$ cat config.mk
export PLATFORM = ihp-sg13g2
export DESIGN_NAME = sonar_filter_flat
export DESIGN_NICKNAME = d
export VERILOG_FILES = /design/src/rtl/sonar_filter_if.sv /design/src/rtl/sonar_filter.sv /design/src/flat_wrapper.sv
export SDC_FILE = /design/constraint.sdc
export NUM_CORES = 1
export LEC_CHECK = 0
export BUFFER_PORTS_ARGS = -buffer_cell sg13g2_buf_2
export CAP_MARGIN = 10
export CORE_UTILIZATION = 61
export DETAILED_ROUTE_END_ITERATION = 6
export HOLD_SLACK_MARGIN = 0.02
export PLACE_DENSITY = 0.82
export SKIP_CTS_REPAIR_TIMING = 1
export SYNTH_ARGS = -nofsm -noshare
export SYNTH_HDL_FRONTEND = slang
export SYNTH_SLANG_ARGS = --single-unit
export TNS_END_PERCENT = 100
$ cat constraint.sdc
create_clock -name clk -period 2.8 [get_ports clk]
set_input_delay 0.14 -clock clk [delete_from_list [all_inputs] [get_ports clk]]
set_output_delay 0.14 -clock clk [all_outputs]
set_load 0.005 [all_outputs]
$ cat src/rtl/sonar_filter_if.sv
// Sample/result bundle between the sonar front end (master) and sonar_filter (slave).
interface sonar_filter_if;
   logic       en;
   logic [7:0] dist_in;
   logic       dist_valid;
   logic [7:0] avg;
   logic       avg_valid;
   logic       near;
   logic       stale;

   modport master (output en, dist_in, dist_valid, input avg, avg_valid, near, stale);
   modport slave  (input en, dist_in, dist_valid, output avg, avg_valid, near, stale);
endinterface

$ cat src/rtl/sonar_filter.sv
// Sonar distance filter: 4-sample moving average, near flag with hysteresis, stale detection.
// Define SONAR_FILTER_MEDIAN_EN to insert a median-of-3 prefilter (avg latency becomes 2).
module sonar_filter #(
   parameter logic [7:0] THRESH_NEAR  = 8'd20,
   parameter logic [7:0] HYST         = 8'd4,
   parameter int         STALE_CYCLES = 1500000
) (
   input logic           clk,
   input logic           reset,
   sonar_filter_if.slave bus
);
   localparam int             CW        = (STALE_CYCLES < 1) ? 1 : $clog2(STALE_CYCLES + 1);
   localparam logic [CW-1:0]  STALE_MAX = CW'(STALE_CYCLES);
   localparam logic [8:0]     EXIT_SUM  = {1'b0, THRESH_NEAR} + {1'b0, HYST};
   localparam logic [7:0]     EXIT_THR  = EXIT_SUM[8] ? 8'hFF : EXIT_SUM[7:0];
   localparam logic [0:0]     ST_FAR    = 1'b0;
   localparam logic [0:0]     ST_NEAR   = 1'b1;

   logic       accept;
   logic [7:0] win_in;
   logic       win_load;

   assign accept = bus.en & bus.dist_valid;

`ifdef SONAR_FILTER_MEDIAN_EN
   function automatic logic [7:0] median3(input logic [7:0] a, input logic [7:0] b,
                                          input logic [7:0] c);
      logic [7:0] lo;
      logic [7:0] hi;
      lo = (a < b) ? a : b;
      hi = (a < b) ? b : a;
      if (c <= lo)      return lo;
      else if (c >= hi) return hi;
      else              return c;
   endfunction

   logic [7:0] hist_q [3];
   logic [7:0] hist_d [3];
   logic       hist_full_q, hist_full_d;
   logic [7:0] med_q, med_d;
   logic       med_valid_q, med_valid_d;

   always_comb begin
      hist_d      = hist_q;
      hist_full_d = hist_full_q;
      med_d       = med_q;
      med_valid_d = accept;
      if (!bus.en) begin
         hist_full_d = 1'b0;
      end else if (accept) begin
         if (!hist_full_q) begin
            for (int i = 0; i < 3; i++) hist_d[i] = bus.dist_in;
            hist_full_d = 1'b1;
         end else begin
            hist_d[2] = hist_q[1];
            hist_d[1] = hist_q[0];
            hist_d[0] = bus.dist_in;
         end
         med_d = median3(hist_d[0], hist_d[1], hist_d[2]);
      end
   end

   always_ff @(posedge clk) begin
      if (reset) begin
         for (int i = 0; i < 3; i++) hist_q[i] <= 8'd0;
         hist_full_q <= 1'b0;
         med_q       <= 8'd0;
         med_valid_q <= 1'b0;
      end else begin
         hist_q      <= hist_d;
         hist_full_q <= hist_full_d;
         med_q       <= med_d;
         med_valid_q <= med_valid_d;
      end
   end

   // The median stage adds one cycle; dropping en discards a median still in flight.
   assign win_in   = med_q;
   assign win_load = med_valid_q & bus.en;
`else
   assign win_in   = bus.dist_in;
   assign win_load = accept;
`endif

   logic [7:0]    win_q [4];
   logic [7:0]    win_d [4];
   logic          win_full_q, win_full_d;
   logic [9:0]    sum_q, sum_d;
   logic [7:0]    avg_q, avg_d;
   logic          avg_valid_q, avg_valid_d;
   logic          avg_valid_o;
   logic [0:0]    near_q, near_d;
   logic [CW-1:0] cnt_q, cnt_d;
   logic          stale_q, stale_d;

   assign avg_valid_o = avg_valid_q & bus.en;

   always_comb begin
      win_d       = win_q;
      win_full_d  = win_full_q;
      sum_d       = sum_q;
      avg_d       = avg_q;
      avg_valid_d = win_load;
      if (!bus.en) begin
         win_full_d = 1'b0;
      end else if (win_load) begin
         if (!win_full_q) begin
            for (int i = 0; i < 4; i++) win_d[i] = win_in;
            sum_d      = {win_in, 2'b00};
            win_full_d = 1'b1;
         end else begin
            for (int i = 3; i > 0; i--) win_d[i] = win_q[i-1];
            win_d[0] = win_in;
            // sum always holds the evicted entry, so this cannot underflow
            sum_d = sum_q + {2'b00, win_in} - {2'b00, win_q[3]};
         end
         avg_d = sum_d[9:2];
      end
   end

   always_comb begin
      near_d = near_q;
      if (!bus.en) begin
         near_d = ST_FAR;
      end else if (avg_valid_o) begin
         case (near_q)
            ST_FAR:  if (avg_q < THRESH_NEAR) near_d = ST_NEAR;
            ST_NEAR: if (avg_q >= EXIT_THR)   near_d = ST_FAR;
            default: near_d = ST_FAR;
         endcase
      end
   end

   always_comb begin
      cnt_d = cnt_q;
      if (!bus.en || accept)     cnt_d = '0;
      else if (cnt_q != STALE_MAX) cnt_d = cnt_q + CW'(1);
      stale_d = (cnt_d == STALE_MAX);
   end

   always_ff @(posedge clk) begin
      if (reset) begin
         for (int i = 0; i < 4; i++) win_q[i] <= 8'd0;
         win_full_q  <= 1'b0;
         sum_q       <= 10'd0;
         avg_q       <= 8'd0;
         avg_valid_q <= 1'b0;
         near_q      <= ST_FAR;
         cnt_q       <= '0;
         stale_q     <= 1'b0;
      end else begin
         win_q       <= win_d;
         win_full_q  <= win_full_d;
         sum_q       <= sum_d;
         avg_q       <= avg_d;
         avg_valid_q <= avg_valid_d;
         near_q      <= near_d;
         cnt_q       <= cnt_d;
         stale_q     <= stale_d;
      end
   end

   assign bus.avg       = avg_q;
   assign bus.avg_valid = avg_valid_o;
   assign bus.near      = (near_q == ST_NEAR);
   assign bus.stale     = stale_q;
endmodule

$ cat src/flat_wrapper.sv
// flat-port wrapper written by rule: the top's interface ports become plain ports
module sonar_filter_flat 
#(
   parameter logic [7:0] THRESH_NEAR  = 8'd20,
   parameter logic [7:0] HYST         = 8'd4,
   parameter int         STALE_CYCLES = 1500000
)
  (clk, reset, bus_en, bus_dist_in, bus_dist_valid, bus_avg, bus_avg_valid, bus_near, bus_stale);
  sonar_filter_if bus_i ();
  input logic clk;
  input logic reset;
  input wire logic [$bits(bus_i.en)-1:0] bus_en;
  input wire logic [$bits(bus_i.dist_in)-1:0] bus_dist_in;
  input wire logic [$bits(bus_i.dist_valid)-1:0] bus_dist_valid;
  output wire logic [$bits(bus_i.avg)-1:0] bus_avg;
  output wire logic [$bits(bus_i.avg_valid)-1:0] bus_avg_valid;
  output wire logic [$bits(bus_i.near)-1:0] bus_near;
  output wire logic [$bits(bus_i.stale)-1:0] bus_stale;
  assign bus_i.en = bus_en;
  assign bus_i.dist_in = bus_dist_in;
  assign bus_i.dist_valid = bus_dist_valid;
  assign bus_avg = bus_i.avg;
  assign bus_avg_valid = bus_i.avg_valid;
  assign bus_near = bus_i.near;
  assign bus_stale = bus_i.stale;
  sonar_filter #(.THRESH_NEAR(THRESH_NEAR), .HYST(HYST), .STALE_CYCLES(STALE_CYCLES)) u_core (.clk(clk), .reset(reset), .bus(bus_i));
endmodule
==> results of run 1 <==
layout make-up:
type	instances	area share [%]
clock buffers	17	4.44
inverters	22	1.36
multi-input cells	408	44.1
tie cells	67	5.51
repair buffers	63	6.58
flip-flops and latches	67	37.2
clock inverters	13	0.802
tightest hold or removal path, cell delays in order:
cell and delay [ns]:
buf_2 0.08, nand2_1 0.04, a21oi_1 0.06
metrics by stage:
| step | cells | setup WS, ns | utilization (%) | total power [W] | instance area, um^2 |
|---|---|---|---|---|---|
| after floorplan | 610 | 0.700 | - | 0.00157 | 8140 |
| after global placement | 615 | 0.341 | 67.1 | 0.00161 | 8190 |
| after detailed placement | 615 | 0.207 | 67.1 | 0.00162 | 8190 |
| after CTS | 645 | 0.186 | 70.9 | 0.00235 | 8650 |
| after global routing | 657 | 0.00878 | 72.3 | 0.00245 | 8820 |
| final | 657 | 0.276 | 72.3 | 0.00236 | 8820 |
per-layer routing:
layer	track usage [%]	vias to the layer above
Metal1	-	2018
Metal2	23.5	1671
Metal4	0	2
Metal5	0	-
Metal3	12.0	101
power groups by stage:
stage	Combinational (W)	Sequential, W	Clock (W)
after floorplan	0.000210	0.00136	0
after global placement	0.000237	0.00137	0
after detailed placement	0.000245	0.00137	0
after CTS	0.000247	0.00136	0.000746
after global routing	0.000298	0.00136	0.000792
final	0.000265	0.00136	0.000734
cell families (layout without fill, tap and decap cells):
logic type,Yosys count,in the layout,share of synthesized area (%)
DFF,67,67,42.8
AOI/OAI and AO/OA,131,131,16.2
xor gates and xnor gates,38,38,7.20
muxes,5,5,1.18
buffers and inverters,68,115,6.32
and+or+nand+nor,234,234,26.1
other,1,67,0.0947
cell usage after synthesis:
cell      count
buf_4         1
mux2_1        5
a21o_1        5
nor2b_1      11
xnor2_1      26
o21ai_1      58
buf_1        40
a221oi_1      5
tiehi         1
and3_1        4
a21oi_1      57
inv_1        22
or2_1         2
buf_2         4
nand3_1      13
nor2_1       80
xor2_1       12
nor4_2        1
and4_1        4
dfrbpq_1     67
or4_1         1
nor3_1        9
nand3b_1      5
nor2_2        1
or3_1         5
nand2b_1     17
buf_8         1
a22oi_1       6
nand2_1      52
nor4_1        6
nand2_2       1
and2_1       14
nand4_1       8
worst max-delay path by stage:
stage                          from           endpoint  cells past startpoint
finish              u_core.sum_q[1]  u_core.bus.avg[6]                     12
global route        u_core.sum_q[1]  u_core.bus.avg[6]                     12
CTS                 u_core.sum_q[1]  u_core.bus.avg[6]                     11
detailed placement   bus_dist_in[1]  u_core.bus.avg[6]                     12
global placement     bus_dist_in[1]  u_core.bus.avg[6]                     12
floorplan           u_core.sum_q[1]  u_core.bus.avg[6]                     14
cells in the final DEF (no fill, tap or decap), types with 23 or more instances in the layout:
master | Yosys | final
nand2_1 | 52 | 52
buf_1 | 40 | 31
nor2_1 | 80 | 80
buf_2 | 4 | 23
a21oi_1 | 57 | 57
xnor2_1 | 26 | 26
dfrbpq_1 | 67 | 67
tiehi | 1 | 67
inv_1 | 22 | 35
o21ai_1 | 58 | 58
flip-flops by register name, indices dropped and copies added, names as in the netlist:
signal              cells
u_core.bus.stale        1
u_core.bus.near         1
u_core.cnt_q           21
u_core.avg_valid_q      1
u_core.sum_q            2
u_core.win_q           32
u_core.bus.avg          8
u_core.win_full_q       1
==> impl_metrics.py, run 1 <==
metrics = {
    "clocking": {
        "clk_pin_slew_ns": 0.03,
        "root_buffer": "buf_4",
        "clk_latency_ns": 0.33,
        "cts.sinks": 67,
        "cts_buffers": 17,
        "ctsLongestPathBuffers": 2,
        "cts_tree": "built",
        "h-tree-depth": 4,
    },
    "drt": {
        "detail_route.wirelength.metal2_um": 7290,
        "wl_per_cell_um": 19.5,
        "vias_per_cell": 5.77,
        "drc": 0,
        "route.metal3.wl_um": 5040,
        "drt_wl_total_um": 12800,
        "drt_iter0_drc": 253,
        "dr.pass1.iters": 5,
        "vias": 3792,
        "ant_nets": 0,
        "top_layer": "Metal5",
        "wl_metal4_um": 456,
    },
    "yosys": {
        "synth-seq-area-share_pct": 42.8,
        "yosys-top-cells-area": "dfrbpq_1 43%, nor2_1 7.6%, o21ai_1 6.9%",
        "ys_types": 33,
        "avgSynthCellArea_um2": 14.1,
        "yosys.area.top_type": "dfrbpq_1",
        "synthCells": 544,
        "netlist_area_um2": 7660,
        "synth_top_area_share_pct": 42.8,
        "ys_ff_latch": 67,
        "synth_warnings": 1,
    },
    "final_layout": {
        "diodes": 0,
        "regArea_um2": 3280,
        "syn2layout_area_growth_pct": 15.1,
        "multiInputGateArea_um2": 3890,
        "drive_gt1_share_pct": 6.54,
        "nFillCells": 591,
        "finalNetCount": 658,
    },
    "critical_path": {
        "r2r_cells": 12,
        "regToRegStartpoint": "u_core.sum_q[1]",
        "path_cells": "nand2_1 -> a21o_1 -> a221oi_1 -> a22oi_1 -> and4_1 -> a221oi_1 -> nand3_1 -> a221oi_1 -> buf_2 -> xnor2_1 -> mux2_1 -> a221oi_1",
        "worst_setup_path_end_kind": "flop",
        "cpLargestDelayFamily": "compound AO/OA/AOI/OAI gates",
        "critical_path_arrival_ns": 2.71,
        "slowest_stage": "a221oi_1",
        "cpPeakStageDelay_ns": 0.33,
        "crit_fanout": 6,
        "ff2ff_setup_slack_ns": 0.28,
        "path_buf_inv": 1,
        "required_ns": 2.99,
        "r2r_end": "u_core.bus.avg[6]",
        "cp_common_cell": "a221oi_1",
        "setup.worst_path.class": "reg -> reg",
        "worstSetupStartpointType": "flop",
    },
    "floorplan": {
        "die-area_um2": 21600,
        "io-pin-count": 23,
        "num_rows": 29,
        "die_w_um": 147,
        "tap_cells": 0,
        "die_y_um": 147,
        "core_um2": 12200,
        "initial_utilization_pct": 62.8,
    },
    "timing": {
        "grt_setup_unrepaired": "no",
        "fin_crit_sh_pct": 90.1,
        "hold_viol_final": 0,
        "slew_viol_final": 0,
        "whs_ns": 0.0237,
        "tns_ns": 0,
        "fanout_violations": 1,
        "max_slew_margin_pct": 86.1,
        "setup_viol": 0,
        "min_period_ns": 2.52,
        "fmax_ghz": 0.396,
        "clock_skew_ns": 0.00471,
        "worst_pin_slew_ns": 0.347,
    },
    "run": {
        "cap_viol_max_count": 0,
    },
    "placement": {
        "hpwl_um": 9680,
        "io_buffers": 22,
        "gp_routability_congestion": 0.444,
    },
    "power": {
        "seq_power_share_pct": 57.6,
        "peakVddDrop_mv": 2.83,
        "p_clk_share_pct": 31.1,
        "cellLeakagePower_nw": 252,
        "p_switching_w": 0.000466,
        "switching_share_pct": 19.8,
        "power_frac_comb_pct": 11.2,
        "intPower_w": 0.00189,
        "p_per_area_nw_per_um2": 267,
    },
    "grt": {
        "grt_pass1_wl_um": 21400,
        "overflow": 0,
        "grt_usage_pct": 8.51,
        "antenna_found_initial": 0,
        "grt_pass1_vias": 3673,
        "grt_max_degree": 17,
    },
    "min_path": {
        "holdPathStages": 3,
        "hold_end": "u_core.win_q[25]",
        "hold_class": "in -> reg",
        "min-delay-start": "bus_dist_in[1]",
    },
    "status": {
        "status": "finished, violations left",
        "violations": "max-fanout violations",
    },
}
No activity file was read; power rests on OpenSTA's default activity.
==> run 2: changes to the inputs <==
==> constraint.sdc (replaced) <==
create_clock -name clk -period 2.8 [get_ports clk]
set_input_delay 0.56 -clock clk [delete_from_list [all_inputs] [get_ports clk]]
set_output_delay 0.56 -clock clk [all_outputs]
set_load 0.005 [all_outputs]
==> run 2 against run 1 <==
Effect of this change: critical path depth increased by 1; the run still ends with max-fanout violations unresolved; hold slack gained 0.27 ns; register-to-register slack improved by 0.20 ns; critical path type is now in -> reg; final area fell by 1.6%; largest power group unchanged.
==> impl_metrics.py, run 2 (synthesis gave the netlist of run 1 again) <==
metrics = {
    "status": {
        "status": "finished, violations left",
        "violations": "max-fanout violations",
    },
    "power": {
        "p_clk_share_pct": 31.0,
        "intPower_w": 0.00188,
        "power_frac_comb_pct": 10.9,
        "cellLeakagePower_nw": 256,
        "switching_share_pct": 19.5,
        "p_per_area_nw_per_um2": 270,
        "p_switching_w": 0.000458,
        "peakVddDrop_mv": 3.12,
        "seq_power_share_pct": 58.1,
    },
    "min_path": {
        "hold_class": "reg -> reg",
        "min-delay-start": "u_core.bus.near",
        "holdPathStages": 2,
        "hold_end": "u_core.bus.near",
    },
    "critical_path": {
        "setup.worst_path.class": "in -> reg",
        "r2r_end": "u_core.bus.avg[7]",
        "path_cells": "buf_2 -> nand2_1 -> a21o_1 -> a221oi_1 -> nand3b_1 -> and4_1 -> a22oi_1 -> nand3_1 -> a221oi_1 -> buf_1 -> a21oi_1 -> nor4_2 -> a21oi_1",
        "r2r_cells": 12,
        "worstSetupStartpointType": "primary input",
        "crit_fanout": 6,
        "worst-path-stages": 13,
        "critical_path_arrival_ns": 2.58,
        "cpLargestDelayFamily": "compound AO/OA/AOI/OAI gates",
        "worst_setup_path_end_kind": "flop",
        "regToRegStartpoint": "u_core.sum_q[1]",
        "path_buf_inv": 2,
        "slowest_stage": "a221oi_1",
        "cpPeakStageDelay_ns": 0.25,
        "required_ns": 3.00,
        "ff2ff_setup_slack_ns": 0.48,
    },
    "final_layout": {
        "nFillCells": 610,
        "final_common_cell": "nor2_1",
        "mostFrequentLayoutCells": "80 x nor2_1, 67 x dfrbpq_1, 67 x tiehi",
        "drive_gt1_share_pct": 6.47,
        "top_register": "u_core.win_q",
        "syn2layout_area_growth_pct": 13.3,
        "multiInputGateArea_um2": 3890,
        "largest_register_ffs": 32,
        "finalNetCount": 650,
        "diodes": 0,
        "regArea_um2": 3280,
    },
    "drt": {
        "drc": 0,
        "dr.pass1.iters": 4,
        "drt_iter0_drc": 231,
        "drt_wl_total_um": 12800,
        "ant_nets": 0,
        "vias": 3785,
        "wl_per_cell_um": 19.7,
        "vias_per_cell": 5.83,
    },
    "grt": {
        "grt_usage_pct": 8.51,
        "grt_max_degree": 17,
        "grt_pass1_wl_um": 21600,
        "overflow": 0,
        "antenna_found_initial": 0,
        "grt_pass1_vias": 3727,
    },
    "floorplan": {
        "tap_cells": 0,
        "die_y_um": 147,
        "die_w_um": 147,
        "core_um2": 12200,
        "die-area_um2": 21600,
        "io-pin-count": 23,
        "initial_utilization_pct": 62.8,
        "num_rows": 29,
    },
    "clocking": {
        "h-tree-depth": 4,
        "ctsLongestPathBuffers": 2,
        "clk_pin_slew_ns": 0.03,
        "clk_latency_ns": 0.33,
        "cts_tree": "built",
        "cts.sinks": 67,
        "cts_buffers": 17,
        "root_buffer": "buf_4",
    },
    "placement": {
        "io_buffers": 22,
        "gp_routability_congestion": 0.444,
        "hpwl_um": 9720,
    },
    "run": {
        "cap_viol_max_count": 0,
    },
    "timing": {
        "setup_viol": 0,
        "whs_ns": 0.290,
        "tns_ns": 0,
        "fin_crit_sh_pct": 85.1,
        "min_period_ns": 2.38,
        "fanout_violations": 1,
        "clock_skew_ns": 0.00464,
        "hold_viol_final": 0,
        "max_slew_margin_pct": 88.7,
        "worst_pin_slew_ns": 0.284,
        "grt_setup_unrepaired": "no",
        "slew_viol_final": 0,
        "fmax_ghz": 0.420,
    },
}
## run 2: cell types whose count changed in the layout (fill, tap and decap cells not counted)
cell	delta
buf_2	-1
buf_1	+2
dlygate4sd3_1	-9
## run 2: final cells by class
type | count | area share (%)
timing repair buffer | 55 | 5.06
inverter | 22 | 1.38
sequential | 67 | 37.8
clock inverter | 13 | 0.815
clock buffer | 17 | 4.52
tie | 67 | 5.60
multi-input combinational | 408 | 44.8
## run 2: how the worst max path moves through the flow
stage | start | slack, ns | end
finish | bus_dist_in[1] | 0.42 | u_core.bus.avg[7]
global route | bus_dist_in[1] | 0.24 | u_core.bus.avg[7]
CTS | bus_dist_in[1] | 0.46 | u_core.bus.avg[7]
detailed placement | bus_dist_in[1] | 0.12 | u_core.bus.avg[7]
global placement | bus_dist_in[1] | 0.24 | u_core.bus.avg[7]
floorplan | bus_dist_in[0] | 0.34 | u_core.bus.avg[6]
## run 2: stage by stage
| step | utilization, % | total power, W | instances | setup slack [ns] | area (um^2) |
|---|---|---|---|---|---|
| 3_5_place_dp | 67.3 | 0.00162 | 619 | 0.117 | 8220 |
| 4_1_cts | 71.1 | 0.00236 | 649 | 0.461 | 8680 |
| 5_1_grt | 71.1 | 0.00244 | 649 | 0.241 | 8680 |
| 6_report | 71.1 | 0.00234 | 649 | 0.416 | 8680 |
| 3_3_place_gp | 67.3 | 0.00161 | 619 | 0.237 | 8220 |
| 2_1_floorplan | - | 0.00157 | 610 | 0.339 | 8140 |
## run 2: worst register-to-register path, delay by kind of cell (launching register included)
kind / cells / stage delay, ns
flops: 1 / 0.24
compound gates: 6 / 1.01
simple gates: 5 / 0.79
buf+inv: 1 / 0.16
## run 2: per-layer routing
metal / vias up / global-route usage (%) / wire length, um
Metal4: 0 / 0.0855 / 634
Metal5: - / 0 / 0
Metal2: 1665 / 23.1 / 7050
Metal3: 118 / 12.1 / 5070
Metal1: 2002 / - / -
## run 2: power groups by stage
stage	logic [W]	clock network, W	registers, W
2_1_floorplan	0.000210	0	0.00136
3_3_place_gp	0.000241	0	0.00137
3_5_place_dp	0.000251	0	0.00137
4_1_cts	0.000252	0.000745	0.00136
5_1_grt	0.000287	0.000790	0.00136
6_report	0.000255	0.000727	0.00136
==> run 3: changes to the inputs <==
--- a/config.mk
+++ b/config.mk
@@ -5,10 +5,11 @@
 export SDC_FILE = /design/constraint.sdc
 export NUM_CORES = 1
 export LEC_CHECK = 0
-export BUFFER_PORTS_ARGS = -buffer_cell sg13g2_buf_2
 export CAP_MARGIN = 10
-export CORE_UTILIZATION = 61
+export CORE_UTILIZATION = 63
 export DETAILED_ROUTE_END_ITERATION = 6
+export DONT_BUFFER_PORTS = 1
+export GPL_ROUTABILITY_DRIVEN = 0
 export HOLD_SLACK_MARGIN = 0.02
 export PLACE_DENSITY = 0.82
 export SKIP_CTS_REPAIR_TIMING = 1
==> run 3 against run 2 <==
Effect of this change: the flow still finishes with violations (max-fanout violations); setup slack got worse by 0.043 ns; first-iteration DRC count up 40%; clock power barely moved; sequential power is essentially flat; sequential share of layout area up 0.98 points; final area is 2.5% lower; register-to-register slack worse by 0.11 ns; cell count fell by 3.9%; critical path depth fell by 1; routed wire length is 0.68% higher; global-route usage increased by 0.19 points; clock-buffer cell count stayed put; highest routed layer is now Metal5.
==> impl_metrics.py, run 3 (synthesis gave the netlist of run 1 again) <==
metrics = {
    "final_layout": {
        "multiInputGateArea_um2": 3890,
        "finalNetCount": 625,
        "largest_register_ffs": 32,
        "syn2layout_area_growth_pct": 10.4,
        "final_common_cell": "nor2_1",
        "final_cells": 624,
        "nFillCells": 532,
        "top_register": "u_core.win_q",
        "fin_util_pct": 72.7,
        "final_cell_area_um2": 8460,
        "mostFrequentLayoutCells": "80 x nor2_1, 67 x dfrbpq_1, 67 x tiehi",
        "diodes": 0,
        "regArea_um2": 3280,
        "drive_gt1_share_pct": 3.37,
    },
    "min_path": {
        "holdPathStages": 1,
        "hold_class": "in -> reg",
    },
    "timing": {
        "worst_pin_slew_ns": 0.378,
        "setup_viol": 0,
        "slew_viol_final": 0,
        "max_slew_margin_pct": 84.9,
        "clock_skew_ns": 0.00359,
        "fmax_ghz": 0.412,
        "tns_ns": 0,
        "grt_setup_unrepaired": "no",
        "fanout_violations": 1,
        "min_period_ns": 2.43,
        "fin_crit_sh_pct": 86.7,
        "hold_viol_final": 0,
    },
    "floorplan": {
        "io-pin-count": 23,
        "die_w_um": 145,
        "die_y_um": 145,
        "tap_cells": 0,
        "initial_utilization_pct": 65.9,
        "die-area_um2": 21100,
        "core_um2": 11600,
        "num_rows": 28,
    },
    "drt": {
        "dr.pass1.iters": 4,
        "drt_wl_total_um": 12800,
        "wl_per_cell_um": 20.6,
        "vias_per_cell": 6.04,
        "ant_nets": 0,
        "vias": 3770,
        "drc": 0,
        "drt_iter0_drc": 324,
    },
    "critical_path": {
        "critical_path_arrival_ns": 2.64,
        "setup.worst_path.class": "reg -> reg",
        "worst_setup_path_end_kind": "flop",
        "required_ns": 3.01,
        "cp_common_cell": "a221oi_1",
        "path_buf_inv": 1,
        "crit_fanout": 6,
        "worst-path-stages": 12,
        "cpLargestDelayFamily": "compound AO/OA/AOI/OAI gates",
        "path_cells": "nand2_1 -> a21o_1 -> a221oi_1 -> nand3b_1 -> and4_1 -> a221oi_1 -> nand3_1 -> a221oi_1 -> buf_1 -> a21oi_1 -> nor4_2 -> a21oi_1",
        "r2r_cells": 12,
        "worstSetupStartpointType": "flop",
        "slowest_stage": "a221oi_1",
        "cpPeakStageDelay_ns": 0.36,
    },
    "grt": {
        "antenna_found_initial": 0,
        "overflow": 0,
        "grt_pass1_vias": 3613,
        "grt_pass1_wl_um": 21700,
        "grt_usage_pct": 8.70,
        "grt_max_degree": 17,
    },
    "placement": {
        "io_buffers": 0,
        "place_inst": 594,
        "dpl-instance-area_um2": 8000,
        "hpwl_um": 9880,
    },
    "power": {
        "peakVddDrop_mv": 2.72,
        "cellLeakagePower_nw": 241,
        "p_per_area_nw_per_um2": 274,
    },
    "status": {
        "status": "finished, violations left",
        "violations": "max-fanout violations",
    },
    "clocking": {
        "clk_pin_slew_ns": 0.03,
        "ctsLongestPathBuffers": 2,
        "cts_buffers": 17,
        "cts.sinks": 67,
        "root_buffer": "buf_4",
        "cts_tree": "built",
        "clk_latency_ns": 0.33,
        "h-tree-depth": 4,
    },
    "run": {
        "cap_viol_max_count": 0,
    },
}
run 3: path summary, 6_finish.rpt:
path / end / slack, ns / startpoint
setup reg to reg: u_core.bus.avg[7] / 0.37 / u_core.sum_q[1]
hold reg to reg: u_core.win_q[25] / 0.29 / u_core.win_q[25]
hold / removal: u_core.bus.avg[7] / 0.28 / reset
setup / recovery: u_core.bus.avg[7] / 0.37 / u_core.sum_q[1]
run 3: metrics by stage:
| step | setup WS (ns) | hold WS, ns | total power, W |
|---|---|---|---|
| 6_report | 0.373 | 0.283 | 0.00232 |
| 5_1_grt | 0.145 | 0.250 | 0.00242 |
| 4_1_cts | 0.392 | 0.269 | 0.00234 |
| 3_5_place_dp | 0.0996 | 0.287 | 0.00161 |
| 2_1_floorplan | 0.339 | 0.272 | 0.00157 |
| 3_3_place_gp | 0.200 | 0.284 | 0.00159 |
run 3: area by class of cell:
| class | instances | area share [%] |
|---|---|---|
| clock inverter | 13 | 0.836 |
| tie | 67 | 5.75 |
| clock buffer | 17 | 4.63 |
| multi-input combinational | 408 | 46.0 |
| inverter | 22 | 1.42 |
| timing repair buffer | 30 | 2.59 |
| sequential | 67 | 38.8 |
run 3: metal layers:
metal	wire (um)	vias up	global-route usage, %
Metal4	874	7	0.218
Metal2	7080	1656	24.5
Metal1	-	1951	-
Metal3	4830	156	11.8
Metal5	55	-	0
run 3: worst reg2reg max path, delay by kind of cell (launching register included):
kind / cells / stage delay [ns]
AOI/OAI and AO/OA: 6 / 1.12
buffers and inverters: 1 / 0.16
DFF: 1 / 0.24
and+or+nand+nor: 5 / 0.80
run 3: report_power, final:
group	internal (W)	switching (W)	total (W)
registers	0.00134	0.0000229	0.00136
logic	0.0000932	0.000142	0.000235
clock network	0.000444	0.000280	0.000724
